This design was run with a modified .lib file in place of the original IHP SG13G2 PDK's. Gate delays, capacitances and power were changed (see the excerpt below), so these are not the results of the original IHP SG13G2. The PDK's .lef, .gds and wire RC files are unchanged.

**config.mk**
```make
export PLATFORM = ihp-sg13g2
export DESIGN_NAME = encoder4to2_seq
export DESIGN_NICKNAME = d
export VERILOG_FILES = /design/src/rtl/encoder4to2_seq_pkg.sv /design/src/rtl/encoder4to2_seq_prio_sel4.sv /design/src/rtl/encoder4to2_seq.sv
export SDC_FILE = /design/constraint.sdc
export NUM_CORES = 1
export LEC_CHECK = 0
export ABC_AREA = 1
export BUFFER_PORTS_ARGS = -buffer_cell sg13g2_buf_2
export CORE_AREA = 20 20 83 86
export DETAILED_ROUTE_END_ITERATION = 16
export DIE_AREA = 0 0 103 106
export LIB_FILES = /design/modified/sg13g2_stdcell_typ_1p20V_25C.lib
export PLACE_DENSITY_LB_ADDON = 0.1
export SLEW_MARGIN = 20
export SYNTH_ARGS = -nofsm -noshare
export SYNTH_HDL_FRONTEND = slang
export SYNTH_SLANG_ARGS = --single-unit
```
**constraint.sdc**
```tcl
create_clock -name clk -period 0.86 [get_ports clk]
set_input_delay 0.043 -clock clk [delete_from_list [all_inputs] [get_ports clk]]
set_output_delay 0.043 -clock clk [all_outputs]
set_load 0.01 [all_outputs]
```
**src/rtl/encoder4to2_seq_pkg.sv**
```systemverilog
// encoder4to2_seq_pkg
// Shared definitions for the sequential 4-to-2 encoder: FSM state encoding
// and the width constants used by the top level and the priority selector.
// Configuration macro: ENC4TO2_MSB_FIRST_EN (affects prio_sel4 only).
package encoder4to2_seq_pkg;

  // Number of request lines and width of the binary code they map onto.
  localparam int ENC_N_IN  = 4;
  localparam int ENC_OUT_W = 2;

  // IDLE waits for a vector, EMIT walks the pending mask one code at a time.
  typedef enum logic {
    IDLE = 1'b0,
    EMIT = 1'b1
  } encState_e;

endpackage

```
**src/rtl/encoder4to2_seq_prio_sel4.sv**
```systemverilog
// prio_sel4
// Combinational 4-to-2 priority selector. Picks one set bit of the request
// mask and reports both its binary index and a one-hot mask of that bit.
// Configuration macro: ENC4TO2_MSB_FIRST_EN
//   undefined -> lowest set bit wins
//   defined   -> highest set bit wins
// Ports:
//   i_req   in   4  request mask
//   o_idx   out  2  index of the selected bit (0 when i_req is zero)
//   o_mask  out  4  one-hot mask of the selected bit (0 when i_req is zero)
module prio_sel4
  import encoder4to2_seq_pkg::*;
(
  input  logic [ENC_N_IN-1:0]  i_req,
  output logic [ENC_OUT_W-1:0] o_idx,
  output logic [ENC_N_IN-1:0]  o_mask
);

  // The scan direction is chosen so that the bit with the highest priority
  // is the last one written, which lets a plain loop act as a priority chain.
  always_comb begin
    o_idx  = '0;
    o_mask = '0;
`ifdef ENC4TO2_MSB_FIRST_EN
    for (int k = 0; k < ENC_N_IN; k++) begin
      if (i_req[k]) begin
        o_idx  = ENC_OUT_W'(k);
        o_mask = ENC_N_IN'(1) << k;
      end
    end
`else
    for (int k = ENC_N_IN - 1; k >= 0; k--) begin
      if (i_req[k]) begin
        o_idx  = ENC_OUT_W'(k);
        o_mask = ENC_N_IN'(1) << k;
      end
    end
`endif
  end

endmodule

```
**src/rtl/encoder4to2_seq.sv**
```systemverilog
// encoder4to2_seq
// Sequential 4-to-2 encoder. A multi-hot request vector is captured in IDLE
// and then emitted as a stream of binary indices, one per accepted handshake,
// until every set bit has been reported exactly once. An all-zero vector is
// consumed and flagged with a one-cycle zero_err pulse.
// Configuration macro: ENC4TO2_MSB_FIRST_EN (descending emit order when set,
// ascending otherwise; handled inside prio_sel4).
// Ports:
//   clk        in   1  rising-edge clock
//   rst        in   1  synchronous active-high reset
//   in_valid   in   1  request vector present
//   in_ready   out  1  vector accepted this cycle (IDLE)
//   in         in   4  request vector, multi-hot allowed
//   out_valid  out  1  code on out is valid
//   out_ready  in   1  consumer takes the code this cycle
//   out        out  2  index of the currently selected request bit
//   out_last   out  1  current code is the final one of the vector
//   zero_err   out  1  pulse: an all-zero vector was consumed
module encoder4to2_seq
  import encoder4to2_seq_pkg::*;
#(
  parameter int N_IN = ENC_N_IN
) (
  input  logic                 clk,
  input  logic                 rst,
  input  logic                 in_valid,
  output logic                 in_ready,
  input  logic [N_IN-1:0]      in,
  output logic                 out_valid,
  input  logic                 out_ready,
  output logic [ENC_OUT_W-1:0] out,
  output logic                 out_last,
  output logic                 zero_err
);

  encState_e            r_state;
  logic [N_IN-1:0]      r_pend;
  logic                 r_outValid;
  logic [ENC_OUT_W-1:0] r_out;
  logic                 r_outLast;
  logic                 r_zeroErr;

  logic                 w_capture;
  logic                 w_take;
  logic [N_IN-1:0]      w_emitMask;
  logic [N_IN-1:0]      w_pendNext;
  logic [ENC_OUT_W-1:0] w_nextIdx;
  logic [N_IN-1:0]      w_nextMask;
  logic                 w_nextLast;

  // Handshake qualifiers: a non-zero vector arriving in IDLE starts a burst,
  // an accepted code in EMIT retires the bit currently shown on out.
  assign w_capture  = (r_state == IDLE) && in_valid && (in != '0);
  assign w_take     = (r_state == EMIT) && out_ready;
  assign w_emitMask = N_IN'(1) << r_out;

  // Pending mask as it will look after this edge. The outputs are registered,
  // so the selector looks ahead at this value rather than at r_pend.
  always_comb begin
    w_pendNext = r_pend;
    if (w_capture) begin
      w_pendNext = in;
    end else if (w_take) begin
      w_pendNext = r_pend & ~w_emitMask;
    end
  end

  prio_sel4 u_sel (
    .i_req  (w_pendNext),
    .o_idx  (w_nextIdx),
    .o_mask (w_nextMask)
  );

  // The next code is the last one exactly when the selected bit is the only
  // bit still pending.
  assign w_nextLast = (w_pendNext != '0) && (w_pendNext == w_nextMask);

  // Main FSM. Every output except in_ready is registered here so that out,
  // out_last and out_valid change only on clock edges and hold while the
  // consumer stalls. Reset discards any burst still in flight.
  always_ff @(posedge clk) begin
    if (rst) begin
      r_state    <= IDLE;
      r_pend     <= '0;
      r_outValid <= 1'b0;
      r_out      <= '0;
      r_outLast  <= 1'b0;
      r_zeroErr  <= 1'b0;
    end else begin
      r_pend    <= w_pendNext;
      r_zeroErr <= 1'b0;
      case (r_state)
        IDLE: begin
          if (in_valid) begin
            if (in != '0) begin
              r_state    <= EMIT;
              r_outValid <= 1'b1;
              r_out      <= w_nextIdx;
              r_outLast  <= w_nextLast;
            end else begin
              r_zeroErr <= 1'b1;
            end
          end
        end
        EMIT: begin
          if (out_ready) begin
            if (r_outLast) begin
              r_state    <= IDLE;
              r_outValid <= 1'b0;
              r_out      <= '0;
              r_outLast  <= 1'b0;
            end else begin
              r_out     <= w_nextIdx;
              r_outLast <= w_nextLast;
            end
          end
        end
        default: begin
          r_state <= IDLE;
        end
      endcase
    end
  end

  assign in_ready  = (r_state == IDLE);
  assign out_valid = r_outValid;
  assign out       = r_out;
  assign out_last  = r_outLast;
  assign zero_err  = r_zeroErr;

endmodule

```
**ihp-sg13g2_excerpts/config.mk**
```make
# From ihp-sg13g2/config.mk (excerpt)
# A value set with ?= is a default, which the design's own settings replace.
export DONT_USE_CELLS += \
sg13g2_lgcp_1 \
sg13g2_sighold \
sg13g2_slgcp_1 \
sg13g2_dfrbp_2
export MIN_ROUTING_LAYER    ?= Metal2
export MAX_ROUTING_LAYER    ?= Metal5
```
**ihp-sg13g2_excerpts/tech.lef**
```lef
# From ihp-sg13g2/lef/sg13g2_tech.lef (excerpt)
LAYER Metal1
  TYPE ROUTING ;
  DIRECTION HORIZONTAL ;
  PITCH 0.42 ;
  WIDTH 0.16 ;
END Metal1
LAYER Metal2
  TYPE ROUTING ;
  DIRECTION VERTICAL ;
  PITCH 0.48 ;
  WIDTH 0.20 ;
END Metal2
LAYER Metal3
  TYPE ROUTING ;
  DIRECTION HORIZONTAL ;
  PITCH 0.42 ;
  WIDTH 0.20 ;
END Metal3
LAYER Metal4
  TYPE ROUTING ;
  DIRECTION VERTICAL ;
  PITCH 0.48 ;
  WIDTH 0.20 ;
END Metal4
LAYER Metal5
  TYPE ROUTING ;
  DIRECTION HORIZONTAL ;
  PITCH 0.42 ;
  WIDTH 0.20 ;
END Metal5
# From ihp-sg13g2/lef/sg13g2_stdcell.lef (excerpt)
SITE CoreSite
  CLASS CORE ;
  SIZE 0.48 BY 3.78 ;
END CoreSite
```
**ihp-sg13g2_excerpts/setRC.tcl**
```tcl
# From ihp-sg13g2/setRC.tcl (excerpt)
# kohm/um and pF/um, for estimates until the routed wires are extracted.
set_layer_rc -layer Metal2 -resistance 2.53519E-03 -capacitance 1.69121E-04
set_layer_rc -layer Metal3 -resistance 1.54329E-03 -capacitance 1.82832E-04
set_layer_rc -layer Metal4 -resistance 6.31424E-04 -capacitance 1.66454E-04
set_layer_rc -layer Metal5 -resistance 6.84051E-04 -capacitance 8.57431E-05
set_wire_rc -signal -resistance 2.07259E-03 -capacitance 1.73072E-04
set_wire_rc -clock -resistance 2.48603E-03 -capacitance 1.44812E-04
```
**ihp-sg13g2_excerpts/modified/cells.lib**
```liberty
/* modified .lib: these are not the original PDK's values */
/* An excerpt, not the whole library; the values are the modified ones that the flow read. Cells:
   for some kinds of gate, the type with the most total area after synthesis of the first run. Some
   cells of the worst setup path after layout of the first run are included. Delay tables are given
   for some arcs of that path, cut to the rows and columns near its slews and loads. Further tables
   are examples, with their first few index points only. Everything else is left out. */
/* /design/modified/sg13g2_stdcell_typ_1p20V_25C.lib (modified) */
library (sg13g2_stdcell_typ_1p20V_25C) {
  delay_model : table_lookup;
  capacitive_load_unit (1,pf);
  leakage_power_unit : "1pW";
  time_unit : "1ns";
  voltage_unit : "1V";
  nom_voltage : 1.2;
  power_lut_template (POWER_7x7ds1) {
    variable_1 : input_transition_time;
    variable_2 : total_output_net_capacitance;
  }
  lu_table_template (TIMING_DELAY_7x7ds1) {
    variable_1 : input_net_transition;
    variable_2 : total_output_net_capacitance;
  }
  power_lut_template (passive_POWER_7x1ds1) {
    variable_1 : input_transition_time;
  }
  cell (sg13g2_a21oi_2) {
    area : 14.5152;
    cell_leakage_power : 125.92;
    pin (Y) {
      direction : "output";
      function : "!((A1*A2)+B1)";
      timing () {
        related_pin : "A1";
        timing_sense : negative_unate;
        timing_type : combinational;
        cell_rise (TIMING_DELAY_7x7ds1) {
          index_1 ("0.0186, 0.0966, 0.174");
          index_2 ("0.001, 0.0468");
          values ( \
            "0.0350051, 0.146386", \
            "0.0551843, 0.172932", \
            "0.0657965, 0.195177" \
          );
        }
      }
      internal_power () {
        related_pin : "B1";
        rise_power (POWER_7x7ds1) {
          index_1 ("0.0186, 0.0966");
          index_2 ("0.001, 0.0468");
          values ( \
            "0.00474656, 0.00583853", \
            "0.00473188, 0.00536621" \
          );
        }
      }
    }
    pin (A1) {
      direction : "input";
      capacitance : 0.00435978;
      rise_capacitance : 0.00431858;
      fall_capacitance : 0.00440097;
    }
    pin (A2) {
      direction : "input";
      capacitance : 0.00456021;
      rise_capacitance : 0.00462852;
      fall_capacitance : 0.0044919;
    }
    pin (B1) {
      direction : "input";
      capacitance : 0.00423008;
      rise_capacitance : 0.00433624;
      fall_capacitance : 0.00412392;
    }
  }
  cell (sg13g2_and2_2) {
    area : 10.8864;
    pin (X) {
      direction : "output";
      function : "(A*B)";
      timing () {
        related_pin : "B";
        timing_sense : positive_unate;
        timing_type : combinational;
        cell_rise (TIMING_DELAY_7x7ds1) {
          index_1 ("0.0186, 0.0966");
          index_2 ("0.001, 0.0468, 0.078");
          values ( \
            "0.0820626, 0.156007, 0.197834", \
            "0.113987, 0.188602, 0.230479" \
          );
        }
      }
    }
    pin (A) {
      direction : "input";
      capacitance : 0.00198014;
      rise_capacitance : 0.00198326;
      fall_capacitance : 0.00197701;
    }
    pin (B) {
      direction : "input";
      capacitance : 0.00199151;
      rise_capacitance : 0.0020369;
      fall_capacitance : 0.00194612;
    }
  }
  cell (sg13g2_and3_1) {
    area : 12.7008;
    cell_leakage_power : 148.129;
    pin (X) {
      direction : "output";
      function : "(A*B*C)";
    }
    pin (A) {
      direction : "input";
      capacitance : 0.00197786;
      rise_capacitance : 0.00197231;
      fall_capacitance : 0.00198341;
    }
    pin (B) {
      direction : "input";
      capacitance : 0.00196124;
      rise_capacitance : 0.00199409;
      fall_capacitance : 0.00192839;
    }
    pin (C) {
      direction : "input";
      capacitance : 0.00196753;
      rise_capacitance : 0.00200976;
      fall_capacitance : 0.00192531;
    }
  }
  cell (sg13g2_buf_1) {
    area : 7.2576;
    pin (X) {
      direction : "output";
      function : "A";
      timing () {
        related_pin : "A";
        timing_sense : positive_unate;
        timing_type : combinational;
        cell_rise (TIMING_DELAY_7x7ds1) {
          index_1 ("0.0186, 0.0966, 0.174");
          index_2 ("0.001, 0.0234");
          values ( \
            "0.0347906, 0.0807205", \
            "0.058082, 0.10446", \
            "0.0726516, 0.119545" \
          );
        }
      }
    }
    pin (A) {
      direction : "input";
      capacitance : 0.00181071;
      rise_capacitance : 0.00183418;
      fall_capacitance : 0.00178724;
    }
  }
  cell (sg13g2_buf_4) {
    area : 14.5152;
    cell_leakage_power : 330.607;
    pin (X) {
      direction : "output";
      function : "A";
    }
    pin (A) {
      direction : "input";
      capacitance : 0.00296172;
      rise_capacitance : 0.00308736;
      fall_capacitance : 0.00283609;
    }
  }
  cell (sg13g2_dfrbpq_1) {
    area : 48.9888;
    cell_leakage_power : 490.095;
    pin (Q) {
      direction : "output";
      function : "IQ";
    }
    pin (CLK) {
      direction : "input";
      capacitance : 0.00229883;
      rise_capacitance : 0.00246456;
      fall_capacitance : 0.00210549;
      internal_power () {
        rise_power (passive_POWER_7x1ds1) {
          index_1 ("0.0186, 0.0966");
          values ( \
            "0.0135876, 0.0131124" \
          );
        }
      }
    }
    pin (D) {
      direction : "input";
      capacitance : 0.00117828;
      rise_capacitance : 0.00116991;
      fall_capacitance : 0.00118667;
    }
    pin (RESET_B) {
      direction : "input";
      capacitance : 0.00422193;
      rise_capacitance : 0.00423017;
      fall_capacitance : 0.00421506;
    }
    ff (IQ,IQN) {
      clear : "RESET_B'";
      clocked_on : "CLK";
      next_state : "D";
    }
  }
  cell (sg13g2_dfrbpq_2) {
    area : 50.8032;
    pin (Q) {
      direction : "output";
      function : "IQ";
      timing () {
        related_pin : "CLK";
        timing_sense : non_unate;
        timing_type : rising_edge;
        cell_rise (TIMING_DELAY_7x7ds1) {
          index_1 ("0.0186, 0.0966");
          index_2 ("0.001, 0.0468");
          values ( \
            "0.162455, 0.232068", \
            "0.198877, 0.268481" \
          );
        }
      }
    }
    pin (CLK) {
      direction : "input";
      capacitance : 0.00230662;
      rise_capacitance : 0.00247263;
      fall_capacitance : 0.00211294;
    }
    pin (D) {
      direction : "input";
      capacitance : 0.00118132;
      rise_capacitance : 0.00117306;
      fall_capacitance : 0.00118959;
    }
    pin (RESET_B) {
      direction : "input";
      capacitance : 0.0042585;
      rise_capacitance : 0.0042671;
      fall_capacitance : 0.00425133;
    }
    ff (IQ,IQN) {
      clear : "RESET_B'";
      clocked_on : "CLK";
      next_state : "D";
    }
  }
  cell (sg13g2_inv_1) {
    area : 5.4432;
    cell_leakage_power : 76.2339;
    pin (Y) {
      direction : "output";
      function : "!(A)";
      timing () {
        related_pin : "A";
        timing_sense : negative_unate;
        timing_type : combinational;
        cell_rise (TIMING_DELAY_7x7ds1) {
          index_1 ("0.0186, 0.0966");
          index_2 ("0.001, 0.0234, 0.039");
          values ( \
            "0.0164518, 0.0679175, 0.10251", \
            "0.0318667, 0.101903, 0.137874" \
          );
        }
      }
    }
    pin (A) {
      direction : "input";
      capacitance : 0.00237998;
      rise_capacitance : 0.00242294;
      fall_capacitance : 0.00233704;
    }
  }
  cell (sg13g2_nand2_1) {
    area : 7.2576;
    cell_leakage_power : 46.31;
    pin (Y) {
      direction : "output";
      function : "!(A*B)";
      timing () {
        related_pin : "A";
        timing_sense : negative_unate;
        timing_type : combinational;
        cell_rise (TIMING_DELAY_7x7ds1) {
          index_1 ("0.0186, 0.0966");
          index_2 ("0.001, 0.0234");
          values ( \
            "0.0249898, 0.0955463", \
            "0.0480762, 0.142464" \
          );
        }
      }
    }
    pin (A) {
      direction : "input";
      capacitance : 0.00259734;
      rise_capacitance : 0.00263488;
      fall_capacitance : 0.0025598;
    }
    pin (B) {
      direction : "input";
      capacitance : 0.00268031;
      rise_capacitance : 0.00278643;
      fall_capacitance : 0.00257418;
    }
  }
  cell (sg13g2_nor2_1) {
    area : 7.2576;
    cell_leakage_power : 72.1434;
    pin (Y) {
      direction : "output";
      function : "!(A+B)";
      internal_power () {
        related_pin : "B";
        rise_power (POWER_7x7ds1) {
          index_1 ("0.0186, 0.0966, 0.174");
          index_2 ("0.001, 0.0234");
          values ( \
            "0.00315613, 0.00374646", \
            "0.00303827, 0.00338857", \
            "0.00325599, 0.00335732" \
          );
        }
      }
    }
    pin (A) {
      direction : "input";
      capacitance : 0.00243254;
      rise_capacitance : 0.00240974;
      fall_capacitance : 0.00245534;
    }
    pin (B) {
      direction : "input";
      capacitance : 0.00233525;
      rise_capacitance : 0.00239422;
      fall_capacitance : 0.00227627;
    }
  }
  cell (sg13g2_nor2b_2) {
    area : 12.7008;
    pin (Y) {
      direction : "output";
      function : "!(A+!B_N)";
      timing () {
        related_pin : "B_N";
        timing_sense : positive_unate;
        timing_type : combinational;
        cell_rise (TIMING_DELAY_7x7ds1) {
          index_1 ("0.0186, 0.0966");
          index_2 ("0.001, 0.0468");
          values ( \
            "0.0824852, 0.224681", \
            "0.122413, 0.264733" \
          );
        }
      }
    }
    pin (A) {
      direction : "input";
      capacitance : 0.00453732;
      rise_capacitance : 0.00466238;
      fall_capacitance : 0.00441226;
    }
    pin (B_N) {
      direction : "input";
      capacitance : 0.00214438;
      rise_capacitance : 0.00218002;
      fall_capacitance : 0.00210874;
    }
  }
  cell (sg13g2_o21ai_1) {
    area : 9.072;
    cell_leakage_power : 97.5128;
    pin (Y) {
      direction : "output";
      function : "!((A1+A2)*B1)";
      timing () {
        related_pin : "A1";
        timing_sense : negative_unate;
        timing_type : combinational;
        cell_rise (TIMING_DELAY_7x7ds1) {
          index_1 ("0.0186, 0.0966");
          index_2 ("0.001, 0.0234, 0.039");
          values ( \
            "0.0735256, 0.24599, 0.364082", \
            "0.104883, 0.281635, 0.400039" \
          );
        }
      }
    }
    pin (A1) {
      direction : "input";
      capacitance : 0.00296696;
      rise_capacitance : 0.00304848;
      fall_capacitance : 0.00288545;
    }
    pin (A2) {
      direction : "input";
      capacitance : 0.00293973;
      rise_capacitance : 0.00310424;
      fall_capacitance : 0.00277522;
    }
    pin (B1) {
      direction : "input";
      capacitance : 0.00282447;
      rise_capacitance : 0.00290367;
      fall_capacitance : 0.00274528;
    }
  }
  cell (sg13g2_tiehi) {
    area : 7.2576;
    cell_leakage_power : 34.259;
    pin (L_HI) {
      direction : "output";
      function : "1";
    }
  }
  cell (sg13g2_xnor2_1) {
    area : 14.5152;
    cell_leakage_power : 214.244;
    pin (Y) {
      direction : "output";
      function : "!(A^B)";
      timing () {
        related_pin : "A";
        timing_sense : non_unate;
        timing_type : combinational;
        cell_rise (TIMING_DELAY_7x7ds1) {
          index_1 ("0.0186, 0.0966");
          index_2 ("0.001, 0.0234");
          values ( \
            "0.0386212, 0.132355", \
            "0.0581758, 0.155194" \
          );
        }
      }
    }
    pin (A) {
      direction : "input";
      capacitance : 0.00382282;
      rise_capacitance : 0.00384539;
      fall_capacitance : 0.00380025;
    }
    pin (B) {
      direction : "input";
      capacitance : 0.00346005;
      rise_capacitance : 0.00347453;
      fall_capacitance : 0.00344557;
    }
  }
}
```
Results with the modified .lib:
# [Word level (Yosys, flattened, before mapping)]
# Index checks and enable logic that the tools add are counted.
[word_totals] reg_bits=10 input_bits=8 out_inout_bits=6 elab_cells=56
[classes] eq_ne=5 shift=1 mux=31 bitwise=4 n_reduce_logical=9
[op_table] cell="$mux 4" count=6
[op_table] cell="$mux 2" count=8
[op_table] cell="$mux 1" count=13
[op_table] cell="$reduce_bool 4->1" count=2
[op_table] cell="$pmux 1 s2" count=3
[op_table] cell="$and 4x4->4" count=1
[op_table] cell="$eq 4x4->1" count=1
[op_table] cell="$logic_and 1x1->1" count=4
[op_table] cell="$ne 2x1->1 const B" count=2
[op_table] cell="$ne 2x2->1 const B" count=2
[op_table] cell="$not 4->4" count=1
[op_table] cell="$pmux 2 s2" count=1
[op_table] cell="$reduce_and 4->1" count=1
[op_table] cell="$shl 1x2->4 const A" count=1
[op_table] cell="$reduce_and 3->1" count=1
[op_table] cell="$reduce_or 3->1" count=1
[op_table] cell="$not 1->1" count=2

# [Depth between registers and ports, before layout]
# Gate-level depths: netlist of the first run.
[depth] word_depth=14 depth_mapped=11 depth_no_buf=11

# [By module]
# A second synthesis of the first run with hierarchy kept.
[hier_totals] hier_cells=95 hier_area_um2=1224.7
[modules_own_cells] mod="encoder4to2_seq" instances=1 cells_per_inst=83 area_per_inst_um2=1137.6 seq_area_each_um2=489.9
[modules_own_cells] mod="prio_sel4" instances=1 cells_per_inst=12 area_per_inst_um2=87.1 seq_area_each_um2=0.0

# [Worst setup path before layout of the first run]
# No wires, ideal clock.
[synth_path] path_kind="register -> register" startpoint="register r_state" endpoint="register r_out[0] (netlist: out[0])" setup_ns=0.115 t_arrival_ns=0.672 t_required_ns=0.745 setup_slack_ns=0.073 stages_incl_launch_ff=10 cell_sequence="dfrbpq_1 and2_1 buf_4 a21oi_2 a21oi_2 nor2b_1 nor2b_1 inv_1 a21oi_2 nor2_2"
[synth_between] elab_chain_len=11
[synth_lines] item="from (decl)" line="encoder4to2_seq.sv:36" rtl="encState_e r_state;"
[synth_lines] item="from (signal assigned)" line="encoder4to2_seq.sv:83" rtl="r_state <= IDLE;"
[synth_lines] item="from (signal assigned)" line="encoder4to2_seq.sv:96" rtl="r_state <= EMIT;"
[synth_lines] item="from (signal assigned)" line="encoder4to2_seq.sv:108" rtl="r_state <= IDLE;"
[synth_lines] item="$not 1->1"
[synth_lines] item="$logic_and 1x1->1 (2 in series)" line="encoder4to2_seq.sv:53" rtl="assign w_capture = (r_state == IDLE) && in_valid && (in != '0);"
[synth_lines] item="$mux 4" line="encoder4to2_seq.sv:61" rtl="if (w_capture) begin"
[synth_lines] item="$mux 2 (4 in series)" line="encoder4to2_seq_prio_sel4.sv:33" rtl="if (i_req[k]) begin"
[synth_lines] item="$mux 2 (on tied branches)" line="encoder4to2_seq.sv:107, encoder4to2_seq.sv:95"
[synth_lines] item="$mux 2 (on tied branches)" line="encoder4to2_seq.sv:106, encoder4to2_seq.sv:94"
[synth_lines] item="$pmux 2 s2" line="encoder4to2_seq.sv:92" rtl="case (r_state)"
[synth_lines] item="to (signal assigned)" line="encoder4to2_seq.sv:98" rtl="r_out <= w_nextIdx;"
[synth_lines] item="to (signal assigned)" line="encoder4to2_seq.sv:113" rtl="r_out <= w_nextIdx;"
[synth_lines] item="to (decl)" line="encoder4to2_seq.sv:39" rtl="logic [ENC_OUT_W-1:0] r_out;"
# Parallel ways exist; a longest one is shown, timed or not. The select of a mux whose other input is x is not followed.
# A chain may end at the register's enable or synchronous reset.

# [Final worst setup path of the first run]
# Same ends and word-level chain as after synthesis.

# [Use of the excerpt's cells after synthesis of the first run]
[synth_cells_by_type] cell_type="dfrbpq_1" count=10 total_area_um2=489.9
[synth_cells_by_type] cell_type="a21oi_2" count=9 total_area_um2=130.6
[synth_cells_by_type] cell_type="nor2_1" count=12 total_area_um2=87.1
[synth_cells_by_type] cell_type="inv_1" count=13 total_area_um2=70.8
[synth_cells_by_type] cell_type="and3_1" count=3 total_area_um2=38.1
[synth_cells_by_type] cell_type="nand2_1" count=4 total_area_um2=29.0
[synth_cells_by_type] cell_type="xnor2_1" count=2 total_area_um2=29.0
[synth_cells_by_type] cell_type="buf_4" count=1 total_area_um2=14.5
[synth_cells_by_type] cell_type="nor2b_2" count=1 total_area_um2=12.7
[synth_cells_by_type] cell_type="o21ai_1" count=1 total_area_um2=9.1
[synth_cells_by_type] cell_type="buf_1" count=1 total_area_um2=7.3
[synth_cells_by_type] cell_type="tiehi" count=1 total_area_um2=7.3
[synth_cells_by_type] cell_type="types not in the excerpt (8)" count=21 total_area_um2=205.0
[synth_cells_by_type] cell_type="total" count=79 total_area_um2=1130.3

# [Cell delays on the worst setup path of the routed design of the first run]
# With extracted wires. A load is pins plus wire; the timer also models wire resistance, so a delay can differ from the table's value at that load.
[layout_path_start] path_kind="register -> register" launch_clock_arrival_ns=0.1066
[layout_path_arcs] cell_type="dfrbpq_2" pins="CLK -> Q" edges="rise -> rise" input_wire_delay_ns=0.0000 in_slew_ns=0.0411 output_load_pF=0.0151 arc_delay_ns=0.1944 out_arrival_ns=0.3010
[layout_path_arcs] cell_type="and2_2" pins="B -> X" edges="rise -> rise" input_wire_delay_ns=0.0001 in_slew_ns=0.0425 output_load_pF=0.0195 arc_delay_ns=0.1216 out_arrival_ns=0.4227
[layout_path_arcs] cell_type="buf_1" pins="A -> X" edges="rise -> rise" input_wire_delay_ns=0.0003 in_slew_ns=0.0529 output_load_pF=0.0064 arc_delay_ns=0.0562 out_arrival_ns=0.4792
[layout_path_arcs] cell_type="a21oi_2" pins="A1 -> Y" edges="rise -> fall" input_wire_delay_ns=0.0001 in_slew_ns=0.0253 output_load_pF=0.0052 arc_delay_ns=0.0390 out_arrival_ns=0.5183
[layout_path_arcs] cell_type="a21oi_2" pins="A1 -> Y" edges="fall -> rise" input_wire_delay_ns=0.0000 in_slew_ns=0.0309 output_load_pF=0.0231 arc_delay_ns=0.0923 out_arrival_ns=0.6106
[layout_path_arcs] cell_type="nor2b_2" pins="B_N -> Y" edges="rise -> rise" input_wire_delay_ns=0.0003 in_slew_ns=0.0962 output_load_pF=0.0057 arc_delay_ns=0.1367 out_arrival_ns=0.7476
[layout_path_arcs] cell_type="nor2b_1" pins="A -> Y" edges="rise -> fall" input_wire_delay_ns=0.0000 in_slew_ns=0.0445 output_load_pF=0.0034 arc_delay_ns=0.0370 out_arrival_ns=0.7847
[layout_path_arcs] cell_type="inv_1" pins="A -> Y" edges="fall -> rise" input_wire_delay_ns=0.0000 in_slew_ns=0.0267 output_load_pF=0.0047 arc_delay_ns=0.0268 out_arrival_ns=0.8115
[layout_path_arcs] cell_type="a21oi_2" pins="A1 -> Y" edges="rise -> fall" input_wire_delay_ns=0.0000 in_slew_ns=0.0222 output_load_pF=0.0052 arc_delay_ns=0.0380 out_arrival_ns=0.8495
[layout_path_arcs] cell_type="nor2_2" pins="B -> Y" edges="fall -> rise" input_wire_delay_ns=0.0000 in_slew_ns=0.0336 output_load_pF=0.0021 arc_delay_ns=0.0403 out_arrival_ns=0.8898
[layout_path_end] t_arrival_ns=0.8899 t_required_ns=0.8499 setup_slack_ns=-0.0400

Results with the modified .lib:
==> results of run 1 <==
[registers in the layout (all words and copies together) (netlist names)]
register / flops
r_state: 1
out: 2
out_last: 1
out_valid: 1
r_pend: 4
zero_err: 1
[worst max-delay path, stage by stage (launching register included)]
cell,delay (ns)
dfrbpq_2,0.19
and2_2,0.12
buf_1,0.06
a21oi_2,0.04
a21oi_2,0.09
nor2b_2,0.14
nor2b_1,0.04
inv_1,0.03
a21oi_2,0.04
nor2_2,0.04
[routing by layer]
layer	vias up	global-route usage	routed length [um]
Metal5	-	0	0
Metal4	0	0	7
Metal3	2	0.04872	1016
Metal2	239	0.08138	1247
Metal1	330	-	-
[Yosys cell counts (all sizes together)]
library cell,count
a21oi,16
a22oi,1
and2,1
and3,3
buf,2
dfrbpq,10
inv,15
nand2,5
nor2,16
nor2b,5
nor3,1
o21ai,1
tiehi,1
xnor2,2
[report_power, final]
group / total (W) / switching, W / internal [W]
Clock: 0.000203 / 0.0000885 / 0.000114
Combinational: 0.000260 / 0.000115 / 0.000145
Sequential: 0.000841 / 0.0000123 / 0.000829
Total: 0.00130 / 0.000216 / 0.00109
[what timing repair did]
action | 4_1_cts | 5_1_grt
endpoints found under the setup margin | 3 | 3
setup buffers | 0 | 7
pin swaps | 0 | 7
endpoints found under the hold margin | 0 | 0
gates resized for setup | 3 | 10
[how the worst max path moves through the flow]
| stage | from | end | slack (ns) | cells past startpoint |
|---|---|---|---|---|
| after floorplan | r_state | out[0] | 0.07 | 9 |
| after CTS | out[1] | out[0] | 0.005 | 9 |
| after detailed placement | r_state | out[0] | -0.009 | 8 |
| after global routing | r_state | out[0] | -0.08 | 9 |
| after global placement | r_state | out[0] | 0.009 | 9 |
| final | r_state | out[0] | -0.04 | 9 |
[cells by family after synthesis]
group | after synthesis | share of synthesized area
flip-flops | 10 | 0.4334
XOR/XNOR | 2 | 0.02568
buffers and inverters | 17 | 0.1011
other | 1 | 0.006421
AND/OR/NAND/NOR | 31 | 0.2440
AO/OA/AOI/OAI | 18 | 0.1894
[through the flow]
stage	std cells	utilization	hold slack, ns	power (W)
5_1_grt	121	0.3971	0.04234	0.001360
6_report	121	0.3971	0.03745	0.001303
3_5_place_dp	111	0.3654	0.1584	0.001071
4_1_cts	114	0.3745	0.03977	0.001280
3_3_place_gp	111	0.3654	0.1537	0.001071
2_1_floorplan	88	-	0.1399	0.0009769
[area by class of cell]
type                            instances  area [um^2]  area share
Multi-Input combinational cell         51        553.4      0.3693
Timing Repair Buffer                   32        255.8      0.1707
Tie cell                               10        72.58     0.04843
Clock buffer                            3        27.22     0.01816
Inverter                               15        94.35     0.06295
Sequential cell                        10        495.3      0.3305
==> impl_metrics.ini, run 1 <==
[status]
status = finished, violations left
failed_checks = setup timing

[setup_path]
cp-start-kind = flip-flop
required_ns = 0.85
path_class = flip-flop to flip-flop
r2r_slack_ns = -0.04
crit_fanout = 5
ff2ff_path_depth = 9
worst_ep_arrival_time_ns = 0.89
reg2reg_from = r_state
cp-end-kind = flip-flop
r2r-end = out[0]

[sta]
rsz0062_at_grt = yes
max-slew-margin-rel = 0.9567
finalCritPeriodShare = 1.047
skew_ns = 0.004931
fmax_mhz = 1111
layout_setup_ws_ns = -0.04000
worstMarginPinSlew_ns = 0.1085
hold_viol = 0
fin_crit_ns = 0.9000
slew_viol_final = 0
drv_fanout = 0
setup_viol = 1
setup-tns-final_ns = -0.04000

[synth]
netlist.area_leader.share = 0.4334
synth_area_leader_cell = dfrbpq_1
netlist_instances = 79
netlist_top_cells_area = dfrbpq_1 43%, a21oi_2 12%, nor2_1 7.7%
yosysWarnings = 1
postSynthAreaPerCell_um2 = 14.31
ys_ff_latch = 10
post_synth_num_cell_types = 20
ys_seq_area_frac = 0.4334
synth.cell_area_um2 = 1130

[floorplan]
initial_utilization = 0.2995
die_w_um = 103
die_y_um = 106
rows = 16
nWellTaps = 0
die-area_um2 = 10920
io_pins = 14
coreArea_um2 = 3774

[drt]
drtPass1Iterations = 2
viasPerCell = 4.719
drc = 0
drtIter0Drc = 43
antenna_left = 0
vias = 571
totalWireLength_um = 2270
wire_per_inst_um = 18.76

[cts]
htree_levels = 1
hold_buffers = 0
clkTransAtPathRegs_ns = 0.04
cts_tree = built
cts.path.max_buffers = 2
cts_made_buffers = 3
cts_sinks = 10
cts_root_buf = buf_2
insertion_delay_ns = 0.11

[layout]
final_area_um2 = 1499
fillCellCount = 263
n_antenna_cell = 0
nets = 131
syn_to_final_growth_pct = 32.58
layout_common_cells = 19 x buf_1, 16 x buf_2, 12 x inv_1
layout_commonest_cell = buf_1
drive_gt1_frac = 0.3802

[placed_design]
placed_area_um2 = 1379
place_hpwl_um = 1803
globalplace.congestion = 0.5015
io_buffers = 13
dp_worst_setup_slack_ns = -0.009428

[flow_run]
cap_violations = 0

[power_and_ir_drop]
vdd_drop_max_v = 0.005848
p_per_area_nw_per_um2 = 869.6
power.leakage_nw = 91.71

[global_routing]
grt_overflow = 0
antenna_found_initial = 0
grt_max_degree = 8
grt_usage = 0.03131
grt_pass1_vias = 617
grt_pass1_wl_um = 3657

[worst_hold_path]
hp-class = input port to flip-flop
hold_start = rst
whs_endpoint = out_valid
hold_depth = 2
(Power assumes the default switching activity.)
==> run 2: changes to the inputs <==
- clock period: 0.86 -> 0.97 ns (I/O delays scaled with it)
Results with the modified .lib:
==> impl_metrics.ini, run 2 (synthesized netlist as in run 1, its figures left out) <==
[setup_path]
required_ns = 0.96
r2r_slack_ns = 0.10
worst_ep_arrival_time_ns = 0.86
crit_fanout = 6
r2r-end = out[0]
cp-end-kind = flip-flop
ff2ff_path_depth = 8
path_class = flip-flop to flip-flop
reg2reg_from = r_state
cp-endpoint = out[0]
cp-start-kind = flip-flop
worstSetupStartpoint = r_state

[layout]
syn_to_final_growth_pct = 18.30
n_antenna_cell = 0
layout_common_cells = 16 x buf_2, 13 x inv_1, 12 x nor2_1
final_util = 0.3543
largest_reg_flops = 4
nets = 113
fin_cells = 103
top_register = r_pend
fillCellCount = 277
layout_commonest_cell = buf_2
drive_gt1_frac = 0.3592

[floorplan]
initial_utilization = 0.2995
coreArea_um2 = 3774
rows = 16
die_y_um = 106
die_w_um = 103
io_pins = 14
nWellTaps = 0
die-area_um2 = 10920

[placed_design]
place_hpwl_um = 1715
globalplace.congestion = 0.5008
dp.cells = 100
io_buffers = 13

[sta]
drv_fanout = 0
max-slew-margin-rel = 0.9530
worstMarginPinSlew_ns = 0.1180
rsz0062_at_grt = no
slew_viol_final = 0
finalCritPeriodShare = 0.8927
skew_ns = 0.004745
setup-tns-final_ns = 0
fmax_mhz = 1155
setup_viol = 0
hold_viol = 0
fin_crit_ns = 0.8659

[power_and_ir_drop]
combPwrFrac = 0.159
power.leakage_nw = 94.04
power_frac_seq = 0.672
vdd_drop_max_v = 0.004985
p_switching_w = 0.0001814
power.internal_w = 0.0009248
clockPowerShare = 0.169
netSwitchingFraction = 0.1639
p_per_area_nw_per_um2 = 827.3

[drt]
vias = 496
drc = 0
wire_per_inst_um = 19.28
viasPerCell = 4.816
drtIter0Drc = 18
antenna_left = 0
totalWireLength_um = 1986
drtPass1Iterations = 2

[cts]
cts_sinks = 10
insertion_delay_ns = 0.11
cts.path.max_buffers = 2
cts_setup_buffers = 0
hold_buffers = 0
cts_root_buf = buf_2
htree_levels = 1
cts_made_buffers = 3
clkTransAtPathRegs_ns = 0.04
cts_tree = built

[global_routing]
grt_max_degree = 8
grt_usage = 0.02813
antenna_found_initial = 0
grt_overflow = 0
grt_pass1_vias = 574
grt_pass1_wl_um = 3290

[worst_hold_path]
hp-class = input port to flip-flop

[status]
status = completed

[flow_run]
cap_violations = 0
-- run 2: metal layers --
metal,routed length (um),global-route usage
Metal2,1067,0.06897
Metal3,910,0.04674
Metal4,8,0
Metal5,0,0
-- run 2: through the flow --
step                      worst slack (ns)  area, um^2  total power, W  hold slack (ns)
after floorplan                     0.1831        1196       0.0008661           0.1454
after global placement             0.09793        1299       0.0009259           0.1569
after detailed placement           0.06727        1299       0.0009243           0.1606
after CTS                          0.04684        1326        0.001109          0.03879
after global routing              0.009514        1337        0.001151          0.03416
final                               0.1041        1337        0.001106          0.04206
-- run 2: how the worst min path moves through the flow --
stage	start	end	slack, ns	depth (start not counted)
6_report	rst	r_state	0.04	2
3_3_place_gp	rst	r_state	0.16	2
4_1_cts	rst	r_state	0.04	2
5_1_grt	rst	out_valid	0.03	2
3_5_place_dp	rst	r_state	0.16	2
2_1_floorplan	in_valid	zero_err	0.15	2
-- run 2: layout make-up --
cell class	count	area [um^2]	share of cell area
multi-input cells	51	528.0	0.3948
flip-flops and latches	10	491.7	0.3677
repair buffers	14	125.2	0.09362
inverters	15	92.53	0.06920
tie cells	10	72.58	0.05427
clock buffers	3	27.22	0.02035
-- run 2: power by group through the flow --
stage	combinational [W]	clock (W)	sequential [W]
after global routing	0.000198	0.000208	0.000745
after detailed placement	0.000173	0	0.000751
after floorplan	0.000115	0	0.000751
final	0.000176	0.000187	0.000744
after global placement	0.000176	0	0.000750
after CTS	0.000174	0.000193	0.000742
-- run 2: critical path, cell delays in order (launching register included) --
cell and delay [ns]:
dfrbpq_2 0.20, and2_2 0.14, a21oi_2 0.05, a21oi_2 0.09, nor2b_2 0.13, nor2b_1 0.04
inv_1 0.03, a21oi_2 0.04, nor2_2 0.04
-- run 2: what timing repair did --
item                                    4_1_cts  5_1_grt
resized for setup                             0        4
hold endpoints to repair                      0        0
endpoints found under the setup margin        0        2
==> run 3: changes to the inputs <==
- CELL_PAD_IN_SITES_DETAIL_PLACEMENT: default -> 0
- CELL_PAD_IN_SITES_GLOBAL_PLACEMENT: default -> 1
Results with the modified .lib:
==> impl_metrics.ini, run 3 (synthesized netlist as in run 1, its figures left out) <==
[global_routing]
grt_pass1_vias = 526
grt_usage = 0.02842
grt_max_degree = 8
antenna_found_initial = 0
grt_pass1_wl_um = 3189
grt_overflow = 0

[floorplan]
io_pins = 14
coreArea_um2 = 3774
die_y_um = 106
die-area_um2 = 10920
initial_utilization = 0.2995
nWellTaps = 0
rows = 16
die_w_um = 103

[setup_path]
ff2ff_path_depth = 8
r2r_slack_ns = 0.11
cp_slowest_cell = dfrbpq_1
reg2reg_from = r_state
crit_fanout = 6
r2r-end = out[0]
crit_top_cell = a21oi_2
path_cells = and2_2 > a21oi_2 > a21oi_2 > nor2b_1 > nor2b_1 > inv_1 > a21oi_2 > nor2_2
required_ns = 0.96
slowest_delay_ns = 0.20
cp-endpoint = out[0]
cp-start-kind = flip-flop
worstSetupStartpoint = r_state
path_class = flip-flop to flip-flop
worst_ep_arrival_time_ns = 0.85
cp-end-kind = flip-flop

[cts]
cts.path.max_buffers = 2
cts_root_buf = buf_2
hold_buffers = 0
htree_levels = 1
cts_made_buffers = 3
cts_tree = built
insertion_delay_ns = 0.10
cts_sinks = 10
clkTransAtPathRegs_ns = 0.04

[layout]
nets = 113
syn_to_final_growth_pct = 17.50
fillCellCount = 275
drive_gt1_frac = 0.3301
layout_common_cells = 16 x buf_2, 13 x inv_1, 12 x nor2_1
layout_commonest_cell = buf_2
n_antenna_cell = 0
largest_reg_flops = 4
top_register = r_pend

[sta]
drv_fanout = 0
finalCritPeriodShare = 0.8836
fmax_mhz = 1167
setup_viol = 0
hold_viol = 0
whs_ns = 0.04507
fin_crit_ns = 0.8571
setup-tns-final_ns = 0
worstMarginPinSlew_ns = 0.1192
slew_viol_final = 0
max-slew-margin-rel = 0.9525
skew_ns = 0.002008
rsz0062_at_grt = no

[drt]
wl_metal2_um = 1057
viasPerCell = 4.728
drtPass1Iterations = 3
drc = 0
totalWireLength_um = 1960
drtIter0Drc = 19
metal3WireLength_um = 903
vias = 487
wire_per_inst_um = 19.03
antenna_left = 0
dr_wl_metal4_um = 0

[worst_hold_path]
hp-class = input port to flip-flop

[placed_design]
globalplace.congestion = 0.5001
place_hpwl_um = 1668
io_buffers = 13

[power_and_ir_drop]
power.leakage_nw = 95.21
power_w = 0.001088
p_per_area_nw_per_um2 = 819.4
vdd_drop_max_v = 0.002069

[flow_run]
cap_violations = 0

[status]
status = completed
run 3: worst max-delay path: cells and delay by family (launching register included):
family	cells	cell delay (ns)
AND/OR/NAND/NOR	4	0.33
AO/OA/AOI/OAI	3	0.18
buffers and inverters	1	0.03
flip-flops	1	0.20
run 3: power by group:
| part | switching (W) | internal, W |
|---|---|---|
| Clock | 0.0000726 | 0.000101 |
| Sequential | 0.0000111 | 0.000732 |
| Combinational | 0.0000836 | 0.0000882 |
| Total | 0.000167 | 0.000921 |
run 3: area by class of cell:
class | count | area, um^2 | area share
Multi-Input combinational cell | 51 | 520.7 | 0.3921
Timing Repair Buffer | 14 | 125.2 | 0.09426
Inverter | 15 | 92.53 | 0.06967
Tie cell | 10 | 72.58 | 0.05464
Clock buffer | 3 | 27.22 | 0.02049
Sequential cell | 10 | 489.9 | 0.3689
run 3: worst min-delay path by stage:
stage               startpoint         to  slack [ns]  cells after the start
floorplan             in_valid   zero_err        0.15                      2
global placement           rst    r_state        0.16                      2
detailed placement         rst    r_state        0.16                      2
CTS                        rst    r_state        0.04                      2
global route               rst  out_valid        0.04                      2
finish                     rst    r_state        0.05                      2
run 3: through the flow:
step / utilization / cells / cell area, um^2 / worst slack, ns
2_1_floorplan: - / 88 / 1196 / 0.1831
5_1_grt: 0.3519 / 103 / 1328 / 0.006957
4_1_cts: 0.3514 / 103 / 1326 / 0.06980
6_report: 0.3519 / 103 / 1328 / 0.1129
3_5_place_dp: 0.3442 / 100 / 1299 / 0.08574
3_3_place_gp: 0.3442 / 100 / 1299 / 0.1003
run 3: what timing repair did:
item                       in CTS  in global routing
setup endpoints to repair       0                  2
gates resized for setup         0                  1
setup buffers                   0                  0
run 3: routing by layer:
| layer | up-vias | GRT usage | part of all wire |
|---|---|---|---|
| Metal5 | - | 0 | 0 |
| Metal4 | 0 | 0 | 0 |
| Metal3 | 0 | 0.04510 | 0.46 |
| Metal1 | 292 | - | - |
| Metal2 | 195 | 0.07264 | 0.54 |
